File: config.mk
export PLATFORM = asap7
export DESIGN_NAME = memory_access_stage
export DESIGN_NICKNAME = d
export VERILOG_FILES = /design/src/rtl/memory_access_stage.sv
export SDC_FILE = /design/constraint.sdc
export NUM_CORES = 1
export LEC_CHECK = 0
export ABC_CLOCK_PERIOD_IN_PS = 610
export BUFFER_PORTS_ARGS = -buffer_cell BUFx2_ASAP7_75t_R
export CORE_ASPECT_RATIO = 0.9
export CORE_MARGIN = 2.5
export CORE_UTILIZATION = 38
export CORNER = BC
export DETAILED_ROUTE_END_ITERATION = 8
export SYNTH_ARGS = -nofsm -noshare
export SYNTH_HDL_FRONTEND = slang
export SYNTH_SLANG_ARGS = --single-unit
File: constraint.sdc
# times in ps, capacitances in fF
create_clock -name clk_i -period 610 [get_ports clk_i]
set_clock_uncertainty 15 [all_clocks]
set_input_delay 30.5 -clock clk_i [delete_from_list [all_inputs] [get_ports clk_i]]
set_output_delay 30.5 -clock clk_i [all_outputs]
set_load 5 [all_outputs]
File: src/rtl/memory_access_stage.sv
// Memory stage: runs loads/stores over a req/ack data bus, formats load data,
// stalls upstream while waiting and flags misaligned/illegal/timed-out accesses.
//
// state   | meaning
// IDLE    | no bus request outstanding; mw_* register captures every cycle
// BUSY    | dmem_req_o high, waiting for dmem_ack_i or timeout
module memory_access_stage #(
    parameter int unsigned TIMEOUT_CYCLES = 255
) (
    input  logic        clk_i,
    input  logic        reset_i,
    input  logic        em_reg_write_i,
    input  logic        em_mem_read_i,
    input  logic        em_mem_write_i,
    input  logic [1:0]  em_dmem_to_reg_i,
    input  logic [2:0]  em_funct3_i,
    input  logic [4:0]  em_write_addr_reg_i,
    input  logic [31:0] em_alu_result_i,
    input  logic [31:0] em_read_data2_i,
    input  logic [31:0] em_pc_new_i,
    output logic        dmem_req_o,
    output logic        dmem_we_o,
    output logic [31:0] dmem_addr_o,
    output logic [3:0]  dmem_be_o,
    output logic [31:0] dmem_wdata_o,
    input  logic        dmem_ack_i,
    input  logic [31:0] dmem_rdata_i,
    output logic        mem_stall_o,
    output logic        mw_reg_write_o,
    output logic [1:0]  mw_dmem_to_reg_o,
    output logic [4:0]  mw_write_addr_reg_o,
    output logic [31:0] mw_alu_result_o,
    output logic [31:0] mw_load_data_o,
    output logic [31:0] mw_pc_new_o,
    output logic        mw_fault_o
);

    localparam logic [0:0] ST_IDLE = 1'b0;
    localparam logic [0:0] ST_BUSY = 1'b1;
    localparam logic [7:0] WAIT_LAST = 8'(TIMEOUT_CYCLES - 1);

    logic [0:0]  state;
    logic [7:0]  wait_cnt;

    logic        access;
    logic        is_read;
    logic        f3_illegal;
    logic        misaligned;
    logic        bad_access;
    logic        start_access;
    logic        ack_seen;
    logic        timed_out;
    logic        capture;
    logic        fault_nxt;
    logic [3:0]  be_nxt;
    logic [31:0] wdata_nxt;
    logic [7:0]  byte_sel;
    logic [15:0] half_sel;
    logic [31:0] load_fmt;

    always_comb begin
        access  = em_mem_read_i | em_mem_write_i;
        is_read = em_mem_read_i;

        case (em_funct3_i)
            3'b000, 3'b001, 3'b010: f3_illegal = 1'b0;
            3'b100, 3'b101:         f3_illegal = ~is_read;
            default:                f3_illegal = 1'b1;
        endcase

        case (em_funct3_i[1:0])
            2'b01:   misaligned = em_alu_result_i[0];
            2'b10:   misaligned = (em_alu_result_i[1:0] != 2'b00);
            default: misaligned = 1'b0;
        endcase

        bad_access = f3_illegal | misaligned;

        case (em_funct3_i[1:0])
            2'b00:   be_nxt = 4'b0001 << em_alu_result_i[1:0];
            2'b01:   be_nxt = em_alu_result_i[1] ? 4'b1100 : 4'b0011;
            default: be_nxt = 4'b1111;
        endcase

        if (is_read) begin
            wdata_nxt = 32'h0;
        end else begin
            case (em_funct3_i[1:0])
                2'b00:   wdata_nxt = {4{em_read_data2_i[7:0]}};
                2'b01:   wdata_nxt = {2{em_read_data2_i[15:0]}};
                default: wdata_nxt = em_read_data2_i;
            endcase
        end

        case (em_alu_result_i[1:0])
            2'b00:   byte_sel = dmem_rdata_i[7:0];
            2'b01:   byte_sel = dmem_rdata_i[15:8];
            2'b10:   byte_sel = dmem_rdata_i[23:16];
            default: byte_sel = dmem_rdata_i[31:24];
        endcase
        half_sel = em_alu_result_i[1] ? dmem_rdata_i[31:16] : dmem_rdata_i[15:0];

        case (em_funct3_i)
            3'b000:  load_fmt = {{24{byte_sel[7]}}, byte_sel};
            3'b001:  load_fmt = {{16{half_sel[15]}}, half_sel};
            3'b100:  load_fmt = {24'h0, byte_sel};
            3'b101:  load_fmt = {16'h0, half_sel};
            default: load_fmt = dmem_rdata_i;
        endcase

        start_access = (state == ST_IDLE) & access & ~bad_access;
        ack_seen     = (state == ST_BUSY) & dmem_ack_i;
        timed_out    = (state == ST_BUSY) & ~dmem_ack_i & (wait_cnt == WAIT_LAST);
        // Every cycle that is not a bubble updates the mw register.
        capture      = ((state == ST_IDLE) & ~start_access) | ack_seen | timed_out;
        fault_nxt    = ((state == ST_IDLE) & access & bad_access) | timed_out;
        mem_stall_o  = start_access | ((state == ST_BUSY) & ~dmem_ack_i & ~timed_out);
    end

    always_ff @(posedge clk_i) begin
        if (reset_i) begin
            state               <= ST_IDLE;
            wait_cnt            <= 8'h0;
            dmem_req_o          <= 1'b0;
            dmem_we_o           <= 1'b0;
            dmem_addr_o         <= 32'h0;
            dmem_be_o           <= 4'h0;
            dmem_wdata_o        <= 32'h0;
            mw_reg_write_o      <= 1'b0;
            mw_dmem_to_reg_o    <= 2'b00;
            mw_write_addr_reg_o <= 5'h0;
            mw_alu_result_o     <= 32'h0;
            mw_load_data_o      <= 32'h0;
            mw_pc_new_o         <= 32'h0;
            mw_fault_o          <= 1'b0;
        end else begin
            mw_fault_o     <= fault_nxt;
            mw_reg_write_o <= capture & ~fault_nxt & em_reg_write_i;

            if (capture) begin
                mw_dmem_to_reg_o    <= em_dmem_to_reg_i;
                mw_write_addr_reg_o <= em_write_addr_reg_i;
                mw_alu_result_o     <= em_alu_result_i;
                mw_pc_new_o         <= em_pc_new_i;
                mw_load_data_o      <= (ack_seen & is_read) ? load_fmt : 32'h0;
            end

            case (state)
                ST_IDLE: begin
                    if (start_access) begin
                        state        <= ST_BUSY;
                        wait_cnt     <= 8'h0;
                        dmem_req_o   <= 1'b1;
                        dmem_we_o    <= ~is_read;
                        dmem_addr_o  <= {em_alu_result_i[31:2], 2'b00};
                        dmem_be_o    <= be_nxt;
                        dmem_wdata_o <= wdata_nxt;
                    end
                end
                ST_BUSY: begin
                    if (ack_seen || timed_out) begin
                        state      <= ST_IDLE;
                        dmem_req_o <= 1'b0;
                    end else begin
                        wait_cnt <= wait_cnt + 8'h1;
                    end
                end
                default: state <= ST_IDLE;
            endcase
        end
    end

endmodule

==> flow_summary.json, run 1 <==
{
  "synth.ff_latch_count": 182,
  "first_global_vias": 10700,
  "ys_warn_count": 1,
  "clock.fmax_mhz": 2460,
  "cts_buffer_depth": 2,
  "reg2reg_from": "wait_cnt[2]",
  "seq_power_share_pct": 41.0,
  "hold_start": "em_read_data2_i[25]",
  "routedWlPerCell_um": 2.50,
  "min_period_ps": 406,
  "synth_cell_types": 31,
  "regArea_sq_um": 53.1,
  "grt_max_degree": 81,
  "root_buffer": "BUFx4",
  "top_layer": "M5",
  "synth_top_area_share_pct": 42.7,
  "cp.arrival_ps": 361,
  "grt_use_total_pct": 9.21,
  "die_w_um": 24.1,
  "p_per_area_nw_per_um2": 7070,
  "dpl.hpwl_um": 2870,
  "ys_async_sr_fraction_pct": 0,
  "final_common_cell": "BUFx2",
  "cts-buffers-inserted": 17,
  "drtIter0Drc": 263,
  "netlist_top_cells_area": "DFFHQNx1 43%, OA211x2 12%, OR3x1 7.6%, INVx1 6.7%, AO32x1 5.6%",
  "insertion_delay_ps": 65,
  "p_sw_share_pct": 30.9,
  "vias_per_cell": 7.00,
  "first_pass_iters": 4,
  "avgSynthCellArea_sq_um": 0.122,
  "setup-tns-final_ps": 0,
  "numPortBuffers": 317,
  "hold_violations": 0,
  "slew_headroom_pct": 19.0,
  "setup_viol_count_final": 0,
  "status": "finished clean",
  "cts.clk_slew.worst_paths_ps": 16,
  "vias": 11900,
  "cts.repair.resized": 0,
  "p_leak_nw": 112,
  "final_cell_area_sq_um": 172,
  "irDropWorstVdd_uv": 2860,
  "syn2layout_area_growth_pct": 38.8,
  "nets": 1708,
  "synth-main-ff-cell": "DFFHQNx1",
  "reg2regPathDepth": 6,
  "wl_m3_um": 1800,
  "antenna_cells": 0,
  "fillers": 1725,
  "end_kind": "output port",
  "grt_overflow": 0,
  "multi_input_area_sq_um": 55.8,
  "reg2reg_slack_ps": 259,
  "ioPinCount": 320,
  "rows": 62,
  "syn_inst": 1014,
  "clock-sinks": 182,
  "initial_core_util_pct": 39.0,
  "tightest_slew_ps": 259,
  "crit_fanout": 72,
  "cap_viol_max_count": 0,
  "yosysSeqAreaShare_pct": 42.7,
  "rsz0062_at_grt": "no",
  "placedInstanceArea_sq_um": 144,
  "fin_crit_sh_pct": 66.6,
  "antenna_left": 0,
  "final_layout_size_suffix_gt1_share_pct": 58.3,
  "drc": 0,
  "cp-start-kind": "flop",
  "final_cell_mix": "614 x BUFx2, 190 x INVx1, 182 x DFFHQNx1, 128 x OA211x2, 108 x OR3x1",
  "maxSlewViolCount": 0,
  "clkPwrFrac_pct": 32.7,
  "wl_m2_um": 1520,
  "wl_um": 4250,
  "grt_pass1_wl_um": 6180,
  "die_h_um": 22.1,
  "power_frac_comb_pct": 26.2,
  "internal-power_mw": 0.842,
  "min_path_type": "input pin to flop",
  "routed-wl-m4_um": 705,
  "switchingPower_mw": 0.376,
  "timing_worst_setup_path_type": "flop to output port",
  "cts_tree": "done",
  "die_area_sq_um": 533,
  "yosysTopAreaCell": "DFFHQNx1",
  "synth_area_sq_um": 124,
  "whs_path_depth": 5,
  "fp.coreArea_sq_um": 318,
  "hold_end": "dmem_wdata_o[25]",
  "required_ps": 565,
  "htree_num_levels": 4,
  "gp_congestion": 0.546,
  "rr_endpoint": "mw_load_data_o[6]"
}
## per-stage QoR
stage / worst slack (ps) / power, mW / hold slack, ps / util [%] / std cells
after floorplan: 364 / 0.715 / 15.0 / - / 1015
after global placement: 253 / 0.789 / 25.7 / 45.4 / 1372
after detailed placement: 249 / 0.789 / 25.5 / 45.4 / 1372
after CTS: 182 / 1.22 / -5.37 / 53.8 / 1686
after global routing: 185 / 1.25 / 0.332 / 54.1 / 1701
final: 204 / 1.22 / 3.08 / 54.1 / 1701
## state kept, by name, summed over array words and instances (netlist names), 2 cells and up
name / cells
dmem_wdata_o: 32
mw_pc_new_o: 32
mw_dmem_to_reg_o: 2
dmem_be_o: 4
wait_cnt: 8
mw_alu_result_o: 32
mw_load_data_o: 32
dmem_addr_o: 30
mw_write_addr_reg_o: 5
## cell families (layout without fill, tap and decap cells)
| logic type | Yosys count | count (layout) | share of synthesized area (%) |
|---|---|---|---|
| buffers and inverters | 280 | 842 | 12.3 |
| AOI/OAI and AO/OA | 282 | 282 | 25.8 |
| and+or+nand+nor | 269 | 269 | 19.1 |
| other | 1 | 2 | 0.0352 |
| DFF | 182 | 182 | 42.7 |
## synthesized netlist by cell type, types with 2 or more instances
library cell and instances:
INVx1 191, DFFHQNx1 182, OA211x2 128, OR3x1 108, BUFx2 83, OR2x2 66
AO32x1 60, AND2x2 54, AO21x1 48, NAND2x1 16, OA21x2 16, NOR2x1 12
AO221x1 11, AND3x1 5, AO22x1 5, OAI21x1 5, AOI21x1 4, AND4x1 2
AND5x1 2, AO211x2 2, AOI211x1 2, BUFx6f 2, OR5x1 2
## worst max-delay path by stage
stage / from / end / slack, ps / cells after the start
after global routing: wait_cnt[2] / mem_stall_o / 185 / 6
final: wait_cnt[2] / mem_stall_o / 204 / 6
after detailed placement: em_funct3_i[1] / mem_stall_o / 249 / 7
after CTS: wait_cnt[2] / mem_stall_o / 182 / 6
after global placement: em_funct3_i[1] / mem_stall_o / 253 / 7
after floorplan: wait_cnt[2] / mw_pc_new_o[19] / 364 / 8
## metal layers
| metal | track usage, % | vias to the layer above |
|---|---|---|
| M7 | 0 | - |
| M6 | 0 | 0 |
| M5 | 3.20 | 0 |
| M4 | 6.46 | 165 |
| M3 | 16.4 | 941 |
| M2 | 19.4 | 6232 |
| M1 | - | 4564 |
## power groups by stage
stage	clock, mW	combinational [mW]	sequential (mW)
3_3_place_gp	0	0.274	0.514
6_report	0.399	0.320	0.500
4_1_cts	0.402	0.317	0.500
5_1_grt	0.415	0.333	0.501
2_1_floorplan	0	0.201	0.513
3_5_place_dp	0	0.275	0.514
## repair_timing
| action | in CTS | in global routing |
|---|---|---|
| hold buffers | 282 | 15 |
| hold endpoints to repair | 172 | 16 |
| setup buffers | 0 | 0 |
## worst max-delay path: stages, from the launching register on
cell,delay [ps]
DFFHQNx1,48
OR3x1,29
OR5x1,43
OAI21x1,23
AND2x2,66
INVx1,42
BUFx2,32
## final cells by class
cell class	instances	share of cell area, %
tie	2	0.0508
multi-input combinational	551	32.4
inverter	192	4.90
clock inverter	12	1.27
clock buffer	20	2.29
timing repair buffer	618	26.2
tap	124	2.10
sequential	182	30.8
Note: power is estimated with default switching activity, not from simulation.
==> run 2, diff against run 1 <==
ABC_CLOCK_PERIOD_IN_PS = 400   (was 610)
clock period = 400 ps   (was 610 ps; I/O delays follow)
==> run 2 against run 1 <==
Compared with the run above: worst setup slack got worse by 130 ps; global-route usage barely moved; first-iteration DRC count rose by 59%; power rose by 64%; via count rose by 7.3%; sequential share of layout area fell by 2.4 points; routed wire length rose by 3.6%; hold slack improved by 0.21 ps; die area did not move; critical path depth did not move; non-clock buffer count rose by 180; largest cell class is now buffers; highest routed layer is now M6.
==> flow_summary.json, run 2 (synthesis gave the netlist of run 1 again) <==
{
  "status": "finished clean",
  "wl_m3_um": 1930,
  "rows": 62,
  "final_common_cell": "BUFx2",
  "vias": 12800,
  "min_path_type": "input pin to flop",
  "grt_max_degree": 143,
  "nets": 1888,
  "reg2reg_from": "wait_cnt[2]",
  "crit_fanout": 9,
  "final_cell_mix": "788 x BUFx2, 190 x INVx1, 182 x DFFHQNx1, 128 x OA211x2, 108 x OR3x1",
  "insertion_delay_ps": 65,
  "p_leak_nw": 122,
  "drtIter0Drc": 418,
  "cts_setup_buffers": 0,
  "clock.fmax_mhz": 3060,
  "fillers": 1624,
  "power_mw": 2.00,
  "grt_use_total_pct": 9.18,
  "internal-power_mw": 1.41,
  "cts.clk_slew.worst_paths_ps": 16,
  "clkPwrFrac_pct": 35.0,
  "p_per_area_nw_per_um2": 10700,
  "fp.coreArea_sq_um": 318,
  "cp.arrival_ps": 292,
  "first_global_vias": 10700,
  "die_w_um": 24.1,
  "numPortBuffers": 317,
  "vias_per_cell": 6.80,
  "end_kind": "output port",
  "fin_crit_sh_pct": 81.6,
  "p_sw_share_pct": 29.3,
  "first_pass_iters": 4,
  "initial_core_util_pct": 39.0,
  "whs_path_depth": 5,
  "wl_um": 4410,
  "cts.repair.resized": 0,
  "antenna_left": 0,
  "worstSetupStartpoint": "wait_cnt[2]",
  "hold_violations": 0,
  "power_frac_comb_pct": 26.8,
  "root_buffer": "BUFx4",
  "timing_worst_setup_path_type": "flop to output port",
  "antenna_cells": 0,
  "setup_viol_count_final": 0,
  "htree_num_levels": 4,
  "slew_headroom_pct": 41.6,
  "grt_overflow": 0,
  "routedWlPerCell_um": 2.34,
  "cap_viol_max_count": 0,
  "hold_start": "em_alu_result_i[28]",
  "die_h_um": 22.1,
  "cts-buffers-inserted": 17,
  "rsz0062_at_grt": "no",
  "maxSlewViolCount": 0,
  "final_layout_size_suffix_gt1_share_pct": 62.5,
  "reg2regPathDepth": 7,
  "min_period_ps": 327,
  "switchingPower_mw": 0.585,
  "required_ps": 365,
  "irDropWorstVdd_uv": 4880,
  "routed-wl-m4_um": 669,
  "cp-start-kind": "flop",
  "tightest_slew_ps": 187,
  "cts_tree": "done",
  "setup-tns-final_ps": 0,
  "ioPinCount": 320,
  "clock-sinks": 182,
  "grt_pass1_wl_um": 6170,
  "drc": 0,
  "seq_power_share_pct": 38.1,
  "die_area_sq_um": 533,
  "syn2layout_area_growth_pct": 50.4,
  "critical_path.endpoint": "mem_stall_o",
  "reg2reg_slack_ps": 79,
  "post-route-util_pct": 58.7,
  "cts_buffer_depth": 2,
  "gp_congestion": 0.553,
  "wl_m2_um": 1580,
  "dpl.hpwl_um": 2890,
  "rr_endpoint": "mw_alu_result_o[6]"
}
[run 2: cell types whose count changed in the layout (fill, tap and decap cells not counted), sizes merged]
cell  delta
BUF    +182
INV      -3
[run 2: per-layer routing]
metal	GRT usage, %	up-vias	part of all wire, %
M7	0	-	0
M6	0.191	0	0.20
M5	3.14	4	5.0
M4	6.05	163	15
M3	16.5	1015	44
M2	19.4	6670	36
M1	-	4923	-
[run 2: how the worst min path moves through the flow]
stage                      endpoint
finish              dmem_addr_o[28]
global route        dmem_addr_o[28]
CTS                 mw_pc_new_o[14]
detailed placement   mw_reg_write_o
global placement     mw_reg_write_o
floorplan            mw_reg_write_o
[run 2: cell type report]
| class | count | area, sq um | share of cell area (%) |
|---|---|---|---|
| clock buffers | 22 | 5.23 | 2.80 |
| multi-input cells | 551 | 55.8 | 29.9 |
| well taps | 124 | 3.62 | 1.94 |
| tie cells | 2 | 0.0875 | 0.0469 |
| clock inverters | 9 | 1.88 | 1.01 |
| inverters | 192 | 8.44 | 4.52 |
| repair buffers | 798 | 58.6 | 31.4 |
| flip-flops and latches | 182 | 53.1 | 28.4 |
[run 2: worst max-delay path, stage by stage (launching register included)]
cell	delay (ps)
DFFHQNx1	48
OR3x1	29
OR5x1	43
OAI21x1	23
AND2x2	32
INVx1	22
BUFx2	26
[run 2: repair_timing]
action / in CTS / in global routing
setup endpoints to repair: 0 / 0
hold endpoints to repair: 176 / 100
hold buffers: 283 / 188
[run 2: through the flow]
step | hold WS [ps] | setup slack, ps | cell area (sq um) | cells
3_3_place_gp | 18.5 | 94.1 | 145 | 1378
6_report | 3.28 | 73.4 | 187 | 1880
2_1_floorplan | 4.55 | 154 | 124 | 1015
4_1_cts | -27.3 | 72.9 | 173 | 1692
5_1_grt | 0.248 | 61.9 | 187 | 1880
3_5_place_dp | 19.1 | 92.8 | 145 | 1378
[run 2: power groups by stage]
| stage | clock network (mW) | logic [mW] | registers [mW] |
|---|---|---|---|
| floorplan | 0 | 0.307 | 0.783 |
| detailed placement | 0 | 0.420 | 0.784 |
| global route | 0.726 | 0.556 | 0.764 |
| global placement | 0 | 0.419 | 0.784 |
| finish | 0.700 | 0.536 | 0.762 |
| CTS | 0.705 | 0.488 | 0.763 |
==> run 3, diff against run 2 <==
ABC_AREA = 1   (was not set)
ABC_CLOCK_PERIOD_IN_PS = 310   (was 400)
clock period = 310 ps   (was 400 ps; I/O delays follow)
==> run 3 against run 2 <==
Compared with the run above: the run now ends with hold timing unresolved; worst setup slack worse by 60 ps; critical path type unchanged; critical path depth rose by 2; flip-flop and latch count did not move; largest power group unchanged.
==> flow_summary.json, run 3 <==
{
  "cts_buffer_depth": 2,
  "ioPinCount": 320,
  "routed-wl-m4_um": 563,
  "rsz0062_at_grt": "no",
  "cap_viol_max_count": 0,
  "critical-path-max-stage-delay_ps": 48,
  "irDropWorstVdd_uv": 6740,
  "layout.cells.non_filler": 2280,
  "netlist_top_cells_area": "DFFHQNx1 38%, NAND2x1 16%, AOI21x1 13%, INVx1 6.9%, OAI21x1 5.7%",
  "dp.cells": 1549,
  "cp-start-kind": "flop",
  "maxSlewViolCount": 0,
  "crit_fanout": 14,
  "yosysSeqAreaShare_pct": 38.0,
  "fin_crit_sh_pct": 95.7,
  "min_period_ps": 297,
  "root_buffer": "BUFx4",
  "slew_headroom_pct": 17.8,
  "post-route-util_pct": 61.5,
  "grt_overflow": 0,
  "cts_tree": "done",
  "critPathTopFamily": "buffers and inverters",
  "cp.arrival_ps": 266,
  "final_layout_size_suffix_gt1_share_pct": 53.6,
  "antenna_cells": 0,
  "setup_viol_count_final": 0,
  "cts.repair.resized": 0,
  "cts-buffers-inserted": 17,
  "wl_m2_um": 1640,
  "synth.most_common_cell": "NAND2x1",
  "end_kind": "output port",
  "violations": "hold timing",
  "dpl.hpwl_um": 2960,
  "crit_chain": "INVx2 -> NOR2x1 -> AND2x2 -> AOI21x1 -> INVx2 -> NAND2x2 -> BUFx3 -> BUFx2",
  "hold_violations": 4,
  "die_area_sq_um": 585,
  "antenna_left": 0,
  "synth_area_sq_um": 140,
  "avgSynthCellArea_sq_um": 0.122,
  "vias_per_cell": 5.97,
  "crit_buf_inv": 4,
  "reg2reg_slack_ps": 23,
  "min_path_type": "input pin to flop",
  "wl_um": 4540,
  "syn_inst": 1148,
  "final_cell_area_sq_um": 221,
  "ys_async_sr_fraction_pct": 0,
  "ys_warn_count": 1,
  "die_h_um": 23.2,
  "yosysTopAreaCell": "DFFHQNx1",
  "tightest_slew_ps": 263,
  "setup-tns-final_ps": 0,
  "hold_ws_ps": -20.9,
  "p_per_area_nw_per_um2": 11900,
  "grt_max_degree": 70,
  "initial_core_util_pct": 38.9,
  "synth-main-ff-cell": "DFFHQNx1",
  "final_common_cell": "BUFx2",
  "synth.ff_latch_count": 182,
  "synth_top_area_share_pct": 38.0,
  "drtIter0Drc": 116,
  "synth_cell_types": 27,
  "numPortBuffers": 317,
  "p_leak_nw": 133,
  "wl_m3_um": 2110,
  "first_global_vias": 11300,
  "clock.fmax_mhz": 3370,
  "placedInstanceArea_sq_um": 164,
  "grt_use_total_pct": 8.36,
  "routedWlPerCell_um": 1.99,
  "timing_worst_setup_path_type": "flop to output port",
  "vias": 13600,
  "gp_congestion": 0.551,
  "final_cell_mix": "1016 x BUFx2, 259 x NAND2x1, 220 x INVx1, 182 x DFFHQNx1, 158 x AOI21x1",
  "slowest_stage": "DFFHQNx1",
  "first_pass_iters": 4,
  "status": "complete, but fails checks",
  "clock-sinks": 182,
  "cp_common_cell": "INVx2",
  "cts.clk_slew.worst_paths_ps": 14,
  "nets": 2279,
  "die_w_um": 25.2,
  "grt_pass1_wl_um": 6170,
  "synth_common_cells": "259 x NAND2x1, 221 x INVx1, 182 x DFFHQNx1, 158 x AOI21x1, 68 x OAI21x1",
  "required_ps": 280,
  "syn2layout_area_growth_pct": 58.0,
  "insertion_delay_ps": 64,
  "rows": 66,
  "fp.coreArea_sq_um": 359,
  "drc": 0,
  "htree_num_levels": 4
}
==> run 3: cell count changes in the layout (fill, tap and decap cells not counted), sizes merged, moves of 34 or more <==
| cell | before | now |
|---|---|---|
| OA211 | 128 | 8 |
| OAI21 | 5 | 68 |
| AO32 | 60 | 0 |
| BUF | 820 | 1065 |
| AOI21 | 4 | 158 |
| OAI22 | 0 | 34 |
| OR3 | 108 | 0 |
| OR2 | 66 | 1 |
| NAND2 | 16 | 280 |
| AND2 | 54 | 17 |
==> run 3: repair_timing <==
item / in CTS / in global routing
hold buffers: 317 / 381
endpoints found under the hold margin: 179 / 172
setup buffers: 1 / 0
setup endpoints to repair: 1 / 0
==> run 3: final cells by class <==
cell class | count | area (sq um)
Clock buffer | 27 | 5.55
Clock inverter | 5 | 0.510
Fill cell | 1838 | 138
Inverter | 225 | 9.93
Multi-Input combinational cell | 669 | 71.0
Sequential cell | 182 | 53.1
Tap cell | 132 | 3.85
Tie cell | 2 | 0.0875
Timing Repair Buffer | 1038 | 76.7
==> run 3: final timing paths <==
check | from | endpoint | depth (start not counted)
worst max-delay path | wait_cnt[0] | mem_stall_o | 8
worst max register to register | wait_cnt[0] | mw_dmem_to_reg_o[1] | 10
worst min-delay path | dmem_rdata_i[14] | mw_load_data_o[14] | 5
worst min register to register | dmem_wdata_o[29] | dmem_wdata_o[29] | 1
==> run 3: power by group <==
part	internal, mW	total, mW	leakage [nW]	switching, mW
combinational	0.358	0.785	97.8	0.428
clock	0.513	0.869	5.70	0.357
sequential	0.954	0.980	29.6	0.0261
total	1.82	2.63	133	0.810
==> run 3: through the flow <==
stage / total power, mW / setup slack, ps
6_report: 2.63 / 13.2
5_1_grt: 2.71 / 0.364
4_1_cts: 2.53 / 9.80
3_5_place_dp: 1.56 / 48.9
3_3_place_gp: 1.56 / 51.7
2_1_floorplan: 1.41 / 77.5
==> run 3: kinds of logic (layout without fill, tap and decap cells) <==
logic type / count (synthesis) / in the layout / synth area share [%]
AOI/OAI and AO/OA: 327 / 327 / 27.1
xor gates and xnor gates: 1 / 1 / 0.115
buffers and inverters: 296 / 1295 / 11.2
DFF: 182 / 182 / 38.0
other: 1 / 2 / 0.0313
and+or+nand+nor: 341 / 341 / 23.6
==> run 3: routing by layer <==
metal / vias to the layer above / global-route usage (%) / part of all wire (%)
M4: 188 / 5.90 / 12
M6: 0 / 0 / 0
M3: 750 / 15.1 / 46
M2: 7147 / 17.2 / 36
M5: 2 / 3.06 / 5.1
M7: - / 0 / 0
M1: 5524 / - / -
==> run 3: worst min-delay path: cells and delay by family <==
| kind | cells | cell delay [ps] |
|---|---|---|
| AOI/OAI and AO/OA | 3 | 31 |
| buffers and inverters | 2 | 24 |
